## src/rtl/mmac_pkg.sv

```systemverilog
// Shared types and helpers for the matrix multiply/accumulate datapath.
// Latency: none (package only).
// Backpressure: n/a. Provides sizing constants, the streamer FSM state type and elem_sel().
package mmac_pkg;

  localparam int M_SIZE      = 4;
  localparam int VAR_WIDTH   = 8;
  localparam int DATA_WIDTH  = M_SIZE * M_SIZE * VAR_WIDTH;
  localparam int IDX_WIDTH   = 4;
  localparam int SHIFT_WIDTH = $clog2(DATA_WIDTH);

  typedef enum logic {
    ST_IDLE,
    ST_STREAM
  } streamer_state_t;

  // Element (r,c) lives at flat position r*M_SIZE+c counted from the MSB end,
  // so (0,0) is the top byte. Shifting left by the flat offset brings the
  // wanted element to the top, which avoids a wide variable part-select.
  function automatic logic [VAR_WIDTH-1:0] elem_sel(
    input logic [DATA_WIDTH-1:0] matrix,
    input logic [1:0]            row,
    input logic [1:0]            col
  );
    logic [SHIFT_WIDTH-1:0] amt;
    logic [DATA_WIDTH-1:0]  shifted;
    amt     = SHIFT_WIDTH'({row, col}) * SHIFT_WIDTH'(VAR_WIDTH);
    shifted = matrix << amt;
    return shifted[DATA_WIDTH-1 -: VAR_WIDTH];
  endfunction

endpackage

```

## src/rtl/mmac_result_streamer_if.sv

```systemverilog
// Handshake bundle between the streamer and its matrix source / element sink.
// Latency: none (wiring only).
// Backpressure: in_ready throttles the matrix source, out_ready stalls the element stream.
// Ports: in_valid/in_ready/in_matrix/in_col_major (matrix side),
//        out_valid/out_ready/out_data/out_row/out_col/out_last (element side).
// slave = the streamer itself; master = the environment around it.
interface mmac_result_streamer_if;
  import mmac_pkg::*;

  logic                  in_valid;
  logic                  in_ready;
  logic [DATA_WIDTH-1:0] in_matrix;
  logic                  in_col_major;
  logic                  out_valid;
  logic                  out_ready;
  logic [VAR_WIDTH-1:0]  out_data;
  logic [1:0]            out_row;
  logic [1:0]            out_col;
  logic                  out_last;

  modport slave (
    input  in_valid, in_matrix, in_col_major, out_ready,
    output in_ready, out_valid, out_data, out_row, out_col, out_last
  );

  modport master (
    output in_valid, in_matrix, in_col_major, out_ready,
    input  in_ready, out_valid, out_data, out_row, out_col, out_last
  );

endinterface

```

## src/rtl/mmac_matrix_buf.sv

```systemverilog
// One matrix holding register: packed matrix + order bit + occupancy flag.
// Latency: contents and valid_o update one cycle after load_i/drop_i.
// Backpressure: none; the owner decides when to load or drop.
// Ports: clock, reset (async active-low), load_i/drop_i controls,
//        matrix_i/col_major_i data in, matrix_o/col_major_o/valid_o state out.
module mmac_matrix_buf
  import mmac_pkg::*;
(
  input  logic                  clock,
  input  logic                  reset,
  input  logic                  load_i,
  input  logic                  drop_i,
  input  logic [DATA_WIDTH-1:0] matrix_i,
  input  logic                  col_major_i,
  output logic [DATA_WIDTH-1:0] matrix_o,
  output logic                  col_major_o,
  output logic                  valid_o
);

  logic [DATA_WIDTH-1:0] matrix_q;
  logic                  col_major_q;
  logic                  valid_q;
  logic                  valid_d;

  // Payload is never observed while the buffer is empty, so it carries no reset.
  always_ff @(posedge clock) begin
    if (load_i) begin
      matrix_q    <= matrix_i;
      col_major_q <= col_major_i;
    end
  end

  // A load wins over a drop so a reload on the final beat keeps the buffer full.
  always_comb begin
    valid_d = valid_q;
    if (drop_i) valid_d = 1'b0;
    if (load_i) valid_d = 1'b1;
  end

  always_ff @(posedge clock or negedge reset) begin
    if (!reset) valid_q <= 1'b0;
    else        valid_q <= valid_d;
  end

  assign matrix_o    = matrix_q;
  assign col_major_o = col_major_q;
  assign valid_o     = valid_q;

endmodule

```

## src/rtl/mmac_result_streamer.sv

```systemverilog
// Serialises packed 4x4 result matrices into one element per beat, row- or column-major.
// Latency: first element valid 1 cycle after matrix accept; back-to-back matrices stream with no bubble.
// Backpressure: out_ready=0 holds the current element; in_ready drops while the shadow buffer is full or clear=1.
// Ports: clock, reset (async active-low), clear (sync flush), bus (slave side of mmac_result_streamer_if).
module mmac_result_streamer
  import mmac_pkg::*;
(
  input  logic                   clock,
  input  logic                   reset,
  input  logic                   clear,
  mmac_result_streamer_if.slave  bus
);

  streamer_state_t       state_q, state_d;
  logic [IDX_WIDTH-1:0]  idx_q, idx_d;

  logic                  act_load, act_from_sh, act_drop;
  logic                  sh_load, sh_drop;
  logic [DATA_WIDTH-1:0] act_matrix, sh_matrix, act_matrix_in;
  logic                  act_cm, sh_cm, act_cm_in;
  logic                  act_vld, sh_vld;

  logic                  out_valid_w, in_ready_w;
  logic                  beat, in_fire, idx_last;
  logic [1:0]            row_w, col_w;

  assign out_valid_w = (state_q == ST_STREAM) && act_vld;
  assign in_ready_w  = !clear && ((state_q == ST_IDLE) || !sh_vld);
  assign beat        = out_valid_w && bus.out_ready;
  assign in_fire     = bus.in_valid && in_ready_w;
  assign idx_last    = (idx_q == IDX_WIDTH'(M_SIZE * M_SIZE - 1));

  always_ff @(posedge clock or negedge reset) begin
    if (!reset) begin
      state_q <= ST_IDLE;
      idx_q   <= '0;
    end else begin
      state_q <= state_d;
      idx_q   <= idx_d;
    end
  end

  always_comb begin
    state_d     = state_q;
    idx_d       = idx_q;
    act_load    = 1'b0;
    act_from_sh = 1'b0;
    act_drop    = 1'b0;
    sh_load     = 1'b0;
    sh_drop     = 1'b0;

    if (clear) begin
      state_d  = ST_IDLE;
      idx_d    = '0;
      act_drop = 1'b1;
      sh_drop  = 1'b1;
    end else begin
      case (state_q)
        ST_IDLE: begin
          if (in_fire) begin
            act_load = 1'b1;
            state_d  = ST_STREAM;
            idx_d    = '0;
          end
        end
        ST_STREAM: begin
          if (beat && idx_last) begin
            idx_d = '0;
            if (sh_vld) begin
              // Queued matrix takes over with no gap.
              act_load    = 1'b1;
              act_from_sh = 1'b1;
              sh_drop     = 1'b1;
            end else if (in_fire) begin
              // Shadow empty: a matrix arriving on the final beat bypasses it.
              act_load = 1'b1;
            end else begin
              state_d  = ST_IDLE;
              act_drop = 1'b1;
            end
          end else begin
            if (beat)    idx_d   = idx_q + 1'b1;
            if (in_fire) sh_load = 1'b1;
          end
        end
        default: state_d = ST_IDLE;
      endcase
    end
  end

  assign act_matrix_in = act_from_sh ? sh_matrix : bus.in_matrix;
  assign act_cm_in     = act_from_sh ? sh_cm     : bus.in_col_major;

  mmac_matrix_buf u_active (
    .clock       (clock),
    .reset       (reset),
    .load_i      (act_load),
    .drop_i      (act_drop),
    .matrix_i    (act_matrix_in),
    .col_major_i (act_cm_in),
    .matrix_o    (act_matrix),
    .col_major_o (act_cm),
    .valid_o     (act_vld)
  );

  mmac_matrix_buf u_shadow (
    .clock       (clock),
    .reset       (reset),
    .load_i      (sh_load),
    .drop_i      (sh_drop),
    .matrix_i    (bus.in_matrix),
    .col_major_i (bus.in_col_major),
    .matrix_o    (sh_matrix),
    .col_major_o (sh_cm),
    .valid_o     (sh_vld)
  );

  // Column-major just swaps which half of the beat counter picks the row.
  assign row_w = act_cm ? idx_q[1:0] : idx_q[3:2];
  assign col_w = act_cm ? idx_q[3:2] : idx_q[1:0];

  assign bus.in_ready  = in_ready_w;
  assign bus.out_valid = out_valid_w;
  assign bus.out_row   = row_w;
  assign bus.out_col   = col_w;
  assign bus.out_data  = elem_sel(act_matrix, row_w, col_w);
  assign bus.out_last  = out_valid_w && idx_last;

endmodule

```

## src/flat_wrapper.sv

```systemverilog
// flat-port wrapper written by rule: the top's interface ports become plain ports
module mmac_result_streamer_flat import mmac_pkg::*;
  (clock, reset, clear, bus_in_valid, bus_in_matrix, bus_in_col_major, bus_out_ready, bus_in_ready, bus_out_valid, bus_out_data, bus_out_row, bus_out_col, bus_out_last);
  mmac_result_streamer_if bus_i ();
  input  logic clock;
  input  logic reset;
  input  logic clear;
  input wire logic [$bits(bus_i.in_valid)-1:0] bus_in_valid;
  input wire logic [$bits(bus_i.in_matrix)-1:0] bus_in_matrix;
  input wire logic [$bits(bus_i.in_col_major)-1:0] bus_in_col_major;
  input wire logic [$bits(bus_i.out_ready)-1:0] bus_out_ready;
  output wire logic [$bits(bus_i.in_ready)-1:0] bus_in_ready;
  output wire logic [$bits(bus_i.out_valid)-1:0] bus_out_valid;
  output wire logic [$bits(bus_i.out_data)-1:0] bus_out_data;
  output wire logic [$bits(bus_i.out_row)-1:0] bus_out_row;
  output wire logic [$bits(bus_i.out_col)-1:0] bus_out_col;
  output wire logic [$bits(bus_i.out_last)-1:0] bus_out_last;
  assign bus_i.in_valid = bus_in_valid;
  assign bus_i.in_matrix = bus_in_matrix;
  assign bus_i.in_col_major = bus_in_col_major;
  assign bus_i.out_ready = bus_out_ready;
  assign bus_in_ready = bus_i.in_ready;
  assign bus_out_valid = bus_i.out_valid;
  assign bus_out_data = bus_i.out_data;
  assign bus_out_row = bus_i.out_row;
  assign bus_out_col = bus_i.out_col;
  assign bus_out_last = bus_i.out_last;
  mmac_result_streamer u_core (.clock(clock), .reset(reset), .clear(clear), .bus(bus_i));
endmodule
```

## config.mk

```make
export PLATFORM = asap7
export DESIGN_NAME = mmac_result_streamer_flat
export DESIGN_NICKNAME = d
export VERILOG_FILES = /design/src/rtl/mmac_pkg.sv /design/src/rtl/mmac_result_streamer_if.sv /design/src/rtl/mmac_matrix_buf.sv /design/src/rtl/mmac_result_streamer.sv /design/src/flat_wrapper.sv
export SDC_FILE = /design/constraint.sdc
export NUM_CORES = 1
export LEC_CHECK = 0
export ABC_AREA = 1
export BUFFER_PORTS_ARGS = -buffer_cell BUFx2_ASAP7_75t_R
export CAP_MARGIN = 40
export CELL_PAD_IN_SITES_DETAIL_PLACEMENT = 0
export CELL_PAD_IN_SITES_GLOBAL_PLACEMENT = 2
export CORE_MARGIN = 1.2
export CORE_UTILIZATION = 40
export CORNER = BC
export CTS_CLUSTER_SIZE = 24
export DETAILED_ROUTE_END_ITERATION = 8
export HOLD_SLACK_MARGIN = 12.0
export PLACE_DENSITY = 0.87
export SETUP_SLACK_MARGIN = 5.0
export SLEW_MARGIN = 20
export SYNTH_ARGS = -nofsm -noshare
export SYNTH_HDL_FRONTEND = slang
export SYNTH_SLANG_ARGS = --single-unit
```

## constraint.sdc

```tcl
# times in ps, capacitances in fF
create_clock -name clock -period 350 [get_ports clock]
set_input_delay 70 -clock clock [delete_from_list [all_inputs] [get_ports clock]]
set_output_delay 70 -clock clock [all_outputs]
set_load 0.5 [all_outputs]
```

==> flow_summary.json, run 1 <==
{
  "start_util": 0.4076,
  "relSlewSlack": 0.1826,
  "outcome": "complete, no violations",
  "detail_route.wl_per_cell_um": 2.449,
  "cp_data_required_time_ps": 280,
  "netlist.top_cell.by_area": "DFFHQNx1",
  "core_sq_um": 534.1,
  "yosys_register_bits": 265,
  "wl_um": 5009,
  "drive_above_1_share": 0.1536,
  "grt_pass1_wl_um": 7774,
  "synth_flop_cell": "DFFHQNx1",
  "boundaryPins": 149,
  "clock_path_buffers": 3,
  "synth_cell_type_count": 23,
  "slew_viol_final": 0,
  "p_leak_nw": 133.3,
  "setup_viol": 0,
  "worstMarginPinSlew_ps": 261.6,
  "crit_arrival_ps": 272,
  "synthCells": 1756,
  "ctsRootBufferMaster": "BUFx8",
  "areaGrowthSynthToFinish_pct": 10.60,
  "yosysWarnings": 1,
  "first_pass_iters": 4,
  "portBuffers": 148,
  "yosys.area.top_type_share": 0.3455,
  "syn_area_per_cell_sq_um": 0.1240,
  "cts-buffers-inserted": 16,
  "clkSinkCount": 265,
  "synth_area_leaders": "DFFHQNx1, OAI21x1, AOI21x1",
  "rsz0062_at_grt": "no",
  "rows": 85,
  "postLayoutCoreUtil": 0.4508,
  "nFillCells": 2659,
  "tns_ps": 0,
  "dp_hpwl_um": 3616,
  "path_max_fanout": 46,
  "grt_pass1_vias": 13560,
  "grt_overflow": 0,
  "htree_num_levels": 1,
  "crit_path_end_kind": "primary output",
  "syn_area_sq_um": 217.7,
  "grtUsageTotal": 0.09064,
  "crit_type": "reg2out",
  "ir_worst_vdd_mv": 5.539,
  "synth_common_cells": "OAI21x1, AOI21x1, INVx1",
  "ys_seq_area_frac": 0.3577,
  "cts_tree": "done",
  "clock_latency_ps": 66,
  "yosysMostFrequentCell": "OAI21x1",
  "dp.cells": 1986,
  "die_area_sq_um": 662.0,
  "fin_skew_ps": 6.161,
  "clk_pin_slew_ps": 19,
  "gp_congestion": 0.5589,
  "min_period_ps": 342.3,
  "maxCapViolations": 0,
  "avgViaCountPerCell": 7.336,
  "fin_cells": 2045,
  "hold_class": "in2reg",
  "start_kind": "flip-flop",
  "finalWorstSetupSlack_ps": 7.731,
  "async_flop_share": 0.02642,
  "postRouteAntennaNets": 0,
  "die_h_um": 25.73,
  "final.period_utilization": 0.9779,
  "hold_violations": 0,
  "dieWidth_um": 25.73,
  "nNetsFinal": 1999,
  "fmax_mhz": 2922,
  "num_vias": 15000,
  "grt_max_degree": 131,
  "p_per_area_nw_per_um2": 19860,
  "first_iter_violations": 245,
  "drc": 0,
  "dp_slack_ps": 55.38,
  "design_power_total_w": 0.004783,
  "n_antenna_cell": 0
}
where the power goes:
| group | switching [W] | leakage, nW | internal, W |
|---|---|---|---|
| clock | 0.000424 | 6.76 | 0.000540 |
| sequential | 0.000301 | 41.2 | 0.00173 |
| combinational | 0.00108 | 85.4 | 0.000706 |
worst paths after layout:
kind | end | slack [ps] | startpoint | cells after the start
max reg2reg | u_core.u_active.matrix_o[121] | 48 | u_core.u_shadow.valid_o | 6
max in group asynchronous | u_core.u_shadow.valid_o | 312 | reset | 3
min | u_core.u_shadow.matrix_o[86] | 16 | bus_in_matrix[86] | 2
max | bus_out_data[4] | 8 | u_core.u_active.col_major_o | 9
min in group asynchronous | u_core.idx_q[2] | 22 | reset | 3
min reg2reg | u_core.u_active.matrix_o[89] | 45 | u_core.u_active.matrix_o[89] | 3
per-layer routing:
layer | vias to the layer above | wire length [um] | GRT usage | part of all wire
M4 | 110 | 341 | 0.02057 | 0.068
M2 | 8284 | 2141 | 0.2273 | 0.43
M5 | 2 | 148 | 0.01741 | 0.030
M1 | 5966 | - | - | -
M6 | 0 | 0 | 0 | 0
M3 | 640 | 2377 | 0.1757 | 0.47
M7 | - | 0 | 0 | 0
critical path, stage by stage, from the launching register on:
cell and delay (ps):
DFFHQNx1 44, BUFx6f 21, NAND2x2 14, BUFx16f 24
AOI21x1 16, OAI21x1 13, AOI21x1 13, OAI21x1 13
NAND2x1 10, BUFx2 15
registers in the layout (all words and copies together), names as in the netlist:
name                         count
u_core.u_shadow.matrix_o       128
u_core.state_q                   1
u_core.u_shadow.valid_o          1
u_core.u_active.matrix_o       128
u_core.idx_q                     4
u_core.u_shadow.col_major_o      1
u_core.u_active.valid_o          1
u_core.u_active.col_major_o      1
per-stage QoR:
| stage | hold WS (ps) | area (sq um) |
|---|---|---|
| finish | 15.66 | 240.8 |
| global route | 12.32 | 240.8 |
| CTS | 12.43 | 238.7 |
| detailed placement | 44.67 | 229.8 |
| global placement | 44.64 | 229.1 |
| floorplan | 43.19 | 218.0 |
layout by cell type, fill, tap and decap left out, types with 17 or more instances in the layout:
cell type  synthesis  layout
NOR2x1           134     132
INVx1            272     269
BUFx6f             6      24
BUFx3             28      38
AO21x1           130     130
DFFHQNx1         258     258
BUFx2            115     163
BUFx16f            0      19
OAI21x1          470     470
NAND2x1           23      17
AOI21x1          292     292
timing repair:
action | CTS | global route
hold endpoints to repair | 20 | 0
cloned | 0 | 0
resized for setup | 12 | 16
hold buffers | 15 | 0
setup endpoints to repair | 8 | 8
pin swaps | 2 | 3
setup buffers | 6 | 8
cells by family (layout without fill, tap and decap cells):
family | count (synthesis) | in the layout | synth area share
AND/OR/NAND/NOR | 164 | 164 | 0.06710
AO/OA/AOI/OAI | 900 | 900 | 0.4645
buffers and inverters | 426 | 539 | 0.1105
flip-flops | 265 | 265 | 0.3577
other | 1 | 7 | 0.0002009
final cells by class:
| type | instances | area (sq um) | share of cell area |
|---|---|---|---|
| tie | 7 | 0.3062 | 0.001271 |
| timing repair buffer | 237 | 22.34 | 0.09276 |
| multi-input combinational | 1064 | 116.3 | 0.4828 |
| clock inverter | 1 | 0.1458 | 0.0006055 |
| inverter | 274 | 12.12 | 0.05031 |
| sequential | 265 | 77.89 | 0.3234 |
| clock buffer | 27 | 6.794 | 0.02822 |
| tap | 170 | 4.957 | 0.02059 |
Note: power is estimated with default switching activity, not from simulation.
==> run 2, diff against run 1 <==
ABC_AREA = unset   (was 1)
CORE_ASPECT_RATIO = 1.75   (was unset)
GPL_ROUTABILITY_DRIVEN = 0   (was unset)
PLACE_DENSITY = 0.86   (was 0.87)
==> flow_summary.json, run 2 <==
{
  "outcome": "complete, no violations",
  "final_cell_mix": "DFFHQNx1, BUFx2, AOI21x1",
  "areaGrowthSynthToFinish_pct": 9.615,
  "clkSinkCount": 265,
  "synth_area_leaders": "DFFHQNx1, AOI21x1, AND4x1",
  "grt_pass1_wl_um": 6585,
  "die_h_um": 31.45,
  "rsz0062_at_grt": "yes",
  "synth_flop_cell": "DFFHQNx1",
  "syn_area_per_cell_sq_um": 0.1375,
  "timing.hold.ws_ps": 18.68,
  "worstMarginPinSlew_ps": 157.0,
  "cts-buffers-inserted": 15,
  "cts_tree": "done",
  "n_antenna_cell": 0,
  "start_kind": "flip-flop",
  "first_pass_iters": 4,
  "num_vias": 12770,
  "avgViaCountPerCell": 7.387,
  "cp_slowest_cell": "DFFASRHQNx1",
  "combPwrFrac": 0.235,
  "min_period_ps": 342.5,
  "postRouteAntennaNets": 0,
  "dr_wl_m3_um": 2342,
  "first_iter_violations": 220,
  "nFillCells": 2367,
  "dp_hpwl_um": 3225,
  "netlist.top_cell.by_area": "DFFHQNx1",
  "r2r-start": "u_core.idx_q[1]",
  "crit_path_end_kind": "primary output",
  "async_flop_share": 0.02642,
  "fmax_mhz": 2919,
  "switchingPower_w": 0.0009446,
  "seqPwrFrac": 0.517,
  "critical_path.cell_chain": "NAND2x1 > OAI21x1 > BUFx10 > AO211x2 > AO33x2 > AOI211x1 > BUFx2",
  "boundaryPins": 149,
  "worstSetupStartpoint": "u_core.idx_q[0]",
  "clk_pin_slew_ps": 17,
  "ir_worst_vdd_mv": 5.898,
  "yosysWarnings": 1,
  "clock_latency_ps": 63,
  "portBuffers": 148,
  "maxCapViolations": 0,
  "grt_overflow": 0,
  "detail_route.wl_per_cell_um": 2.523,
  "dp_slack_ps": 44.86,
  "slew_viol_final": 0,
  "yosysMostFrequentCell": "DFFHQNx1",
  "nNetsFinal": 1642,
  "yosys.area.top_type_share": 0.3901,
  "finalWorstSetupSlack_ps": 7.452,
  "crit_arrival_ps": 273,
  "core_sq_um": 477.4,
  "grt_max_degree": 93,
  "ys_seq_area_frac": 0.4038,
  "synth_cell_type_count": 32,
  "reg2reg_setup_slack_ps": 55,
  "drc": 0,
  "final_common_cell": "DFFHQNx1",
  "die_area_sq_um": 597.5,
  "htree_num_levels": 1,
  "synth_common_cells": "DFFHQNx1, AOI21x1, AO21x1",
  "wl_um": 4359,
  "tns_ps": 0,
  "grt_pass1_vias": 12010,
  "p_sw_frac": 0.2872,
  "min-delay-start": "bus_in_matrix[82]",
  "clock_path_buffers": 3,
  "path_max_fanout": 31,
  "dieWidth_um": 19.00,
  "cp_data_required_time_ps": 280,
  "yosys_register_bits": 265,
  "postLayoutCoreUtil": 0.4429,
  "start_util": 0.4040,
  "relSlewSlack": 0.5092,
  "drive_above_1_share": 0.3355,
  "setup_viol": 0,
  "grtUsageTotal": 0.08559,
  "wl_m2_um": 1623,
  "clkPwrFrac": 0.248,
  "intPower_w": 0.002344,
  "ctsRootBufferMaster": "BUFx8",
  "slowest_delay_ps": 50,
  "hold_class": "in2reg",
  "rows": 107,
  "crit_type": "reg2out",
  "m4_length_um": 249,
  "p_leak_nw": 129.9,
  "fin_skew_ps": 4.818,
  "hold_violations": 0,
  "syn_area_sq_um": 192.9,
  "final.period_utilization": 0.9787,
  "synthCells": 1403,
  "p_per_area_nw_per_um2": 15560
}
==> run 2: cell count changes in the layout (fill, tap and decap cells not counted), moves of 24 or more <==
cell,previous run,this run
AOI211x1,0,24
AOI21x1,292,144
OA211x2,0,71
OAI21x1,470,2
AO211x2,0,32
OR2x2,0,130
AND4x1,0,129
INVx1,269,13
NAND2x1,17,134
==> run 2: worst max-delay path, delay by kind of cell (launching register included) <==
kind / cells / cell delay, ps
AO/OA/AOI/OAI: 4 / 84
flip-flops: 1 / 50
buffers and inverters: 2 / 45
AND/OR/NAND/NOR: 1 / 24
==> run 2: path summary, 6_finish.rpt <==
check	cells after the start	to
max	7	bus_out_data[4]
min	2	u_core.u_shadow.matrix_o[82]
max reg2reg	7	u_core.u_active.matrix_o[9]
min reg2reg	1	u_core.u_active.matrix_o[118]
max in group asynchronous	4	u_core.u_active.valid_o
min in group asynchronous	3	u_core.state_q
==> run 2: repair_timing <==
action / CTS / global route
pin swaps: 0 / 5
setup buffers: 7 / 5
hold buffers: 3 / 0
setup endpoints to repair: 8 / 8
gates resized for setup: 13 / 21
endpoints found under the hold margin: 7 / 0
gates cloned: 0 / 3
==> run 2: layout make-up <==
cell class / instances / area [sq um] / area share
clock buffers: 21 / 5.220 / 0.02469
clock inverters: 2 / 0.1895 / 0.0008965
multi-input cells: 985 / 102.6 / 0.4853
inverters: 16 / 0.7582 / 0.003586
tie cells: 7 / 0.3062 / 0.001448
flip-flops and latches: 265 / 77.90 / 0.3685
well taps: 214 / 6.240 / 0.02952
repair buffers: 218 / 18.20 / 0.08606
==> run 2: cell families after synthesis <==
logic type	synth area share
AND/OR/NAND/NOR	0.2586
AO/OA/AOI/OAI	0.2716
flip-flops	0.4038
buffers and inverters	0.06576
other	0.0002268
==> run 2: metal layers <==
metal / track usage / part of all wire
M4: 0.01758 / 0.057
M7: 0 / 0
M5: 0.02244 / 0.033
M3: 0.1934 / 0.54
M2: 0.1786 / 0.37
M6: 0 / 0
==> run 2: power by group through the flow <==
| stage | Sequential, W | Combinational (W) | Clock [W] |
|---|---|---|---|
| global placement | 0.00174 | 0.000735 | 0 |
| detailed placement | 0.00174 | 0.000742 | 0 |
| CTS | 0.00170 | 0.000759 | 0.000826 |
| global route | 0.00171 | 0.000811 | 0.000852 |
| floorplan | 0.00170 | 0.000627 | 0 |
| finish | 0.00170 | 0.000773 | 0.000815 |
==> run 2: stage by stage <==
stage | total power [W] | area [sq um] | cells
floorplan | 0.002327 | 193.1 | 1409
global placement | 0.002473 | 203.7 | 1688
detailed placement | 0.002481 | 203.7 | 1688
CTS | 0.003288 | 210.3 | 1721
global route | 0.003376 | 211.4 | 1728
finish | 0.003289 | 211.4 | 1728
==> run 3, diff against run 2 <==
CORE_UTILIZATION = 41   (was 40)
CTS_BUF_LIST = BUFx4_ASAP7_75t_R BUFx8_ASAP7_75t_R   (was unset)
PLACE_DENSITY = 0.87   (was 0.86)
TNS_END_PERCENT = 10   (was unset)
==> flow_summary.json, run 3 (synthesis results as in run 2) <==
{
  "fin_skew_ps": 5.703,
  "min_period_ps": 343.4,
  "drc": 0,
  "fmax_mhz": 2912,
  "final_cell_mix": "DFFHQNx1, BUFx2, AOI21x1",
  "design_power_total_w": 0.003337,
  "grt_max_degree": 84,
  "die_area_sq_um": 584.4,
  "p_per_area_nw_per_um2": 15750,
  "nFillCells": 2260,
  "clock_latency_ps": 65,
  "ir_worst_vdd_mv": 5.982,
  "clkSinkCount": 265,
  "hold_violations": 0,
  "slew_viol_final": 0,
  "wl_m2_um": 1569,
  "rows": 105,
  "cts-buffers-inserted": 29,
  "dp_slack_ps": 40.83,
  "first_iter_violations": 248,
  "cts_tree": "done",
  "postRouteAntennaNets": 0,
  "path_max_fanout": 16,
  "areaGrowthSynthToFinish_pct": 9.857,
  "ctsRootBufferMaster": "BUFx8",
  "hold_class": "in2reg",
  "final_common_cell": "DFFHQNx1",
  "avgViaCountPerCell": 7.471,
  "finalWorstSetupSlack_ps": 6.566,
  "dieWidth_um": 18.80,
  "crit_type": "reg2out",
  "outcome": "complete, no violations",
  "boundaryPins": 149,
  "postLayoutCoreUtil": 0.4583,
  "grt_overflow": 0,
  "grtUsageTotal": 0.08922,
  "crit_arrival_ps": 273,
  "rsz0062_at_grt": "yes",
  "rr_worst_depth": 8,
  "detail_route.wl_per_cell_um": 2.550,
  "num_vias": 12950,
  "m4_length_um": 310,
  "timing.hold.ws_ps": 19.74,
  "p_leak_nw": 129.9,
  "cp_data_required_time_ps": 280,
  "die_h_um": 31.09,
  "crit_path_end_kind": "primary output",
  "portBuffers": 148,
  "n_antenna_cell": 0,
  "core_sq_um": 462.3,
  "grt_pass1_vias": 12250,
  "clock_path_buffers": 3,
  "worstMarginPinSlew_ps": 149.4,
  "clk_pin_slew_ps": 13,
  "grt_pass1_wl_um": 6705,
  "htree_num_levels": 1,
  "tns_ps": 0,
  "worstHoldPathCells": 2,
  "start_kind": "flip-flop",
  "nNetsFinal": 1646,
  "relSlewSlack": 0.5331,
  "first_pass_iters": 4,
  "maxCapViolations": 0,
  "dr_wl_m3_um": 2364,
  "dp_hpwl_um": 3158,
  "drive_above_1_share": 0.3395,
  "final.period_utilization": 0.9812,
  "start_util": 0.4172,
  "setup_viol": 0,
  "wl_um": 4419
}
run 3: worst paths after layout:
kind                                         startpoint                           end  slack, ps
setup / recovery            u_core.u_active.col_major_o               bus_out_data[4]          7
hold / removal                         bus_in_matrix[1]   u_core.u_shadow.matrix_o[1]         20
setup reg to reg                        u_core.idx_q[2]  u_core.u_active.matrix_o[58]         33
hold reg to reg            u_core.u_active.matrix_o[32]  u_core.u_active.matrix_o[32]         36
max in group asynchronous                         reset               u_core.idx_q[0]        310
min in group asynchronous                         reset                u_core.state_q         24
run 3: layer usage:
| layer | share of wire | global-route usage | vias up |
|---|---|---|---|
| M5 | 0.039 | 0.02517 | 0 |
| M7 | 0 | 0 | - |
| M6 | 0 | 0 | 0 |
| M3 | 0.53 | 0.1984 | 530 |
| M1 | - | - | 5145 |
| M2 | 0.36 | 0.1848 | 7148 |
| M4 | 0.070 | 0.02139 | 125 |
run 3: repair_timing:
action                                  in CTS  in global routing
pin swaps                                    0                  1
setup buffers                                7                  2
cloned                                       2                  0
resized for setup                           26                 12
hold buffers                                 2                  0
endpoints found under the hold margin        7                  0
endpoints found under the setup margin       8                  8
run 3: worst max-delay path, cell delays in order (launching register included):
cell	delay [ps]
DFFHQNx2	55
BUFx6f	21
OAI21x1	13
INVx1	13
BUFx6f	21
AO211x2	19
AO33x2	32
AOI211x1	13
BUFx2	16
run 3: through the flow:
stage | instance area [sq um] | cells
3_5_place_dp | 203.1 | 1678
3_3_place_gp | 203.1 | 1678
4_1_cts | 211.3 | 1731
2_1_floorplan | 193.1 | 1409
6_report | 211.9 | 1733
5_1_grt | 211.9 | 1733
run 3: where the power goes:
group | switching (W) | internal [W] | leakage [nW] | total (W)
clock | 0.000395 | 0.000468 | 5.63 | 0.000863
combinational | 0.000350 | 0.000418 | 85.0 | 0.000768
sequential | 0.000195 | 0.00151 | 39.3 | 0.00171
total | 0.000940 | 0.00240 | 130 | 0.00334
run 3: final cells by class:
class | count | area, sq um | area share
Multi-Input combinational cell | 985 | 102.8 | 0.4851
Sequential cell | 265 | 77.90 | 0.3676
Timing Repair Buffer | 208 | 17.41 | 0.08216
Clock buffer | 39 | 6.386 | 0.03014
Tap cell | 210 | 6.124 | 0.02890
Inverter | 16 | 0.7582 | 0.003578
Tie cell | 7 | 0.3062 | 0.001445
Clock inverter | 3 | 0.2187 | 0.001032
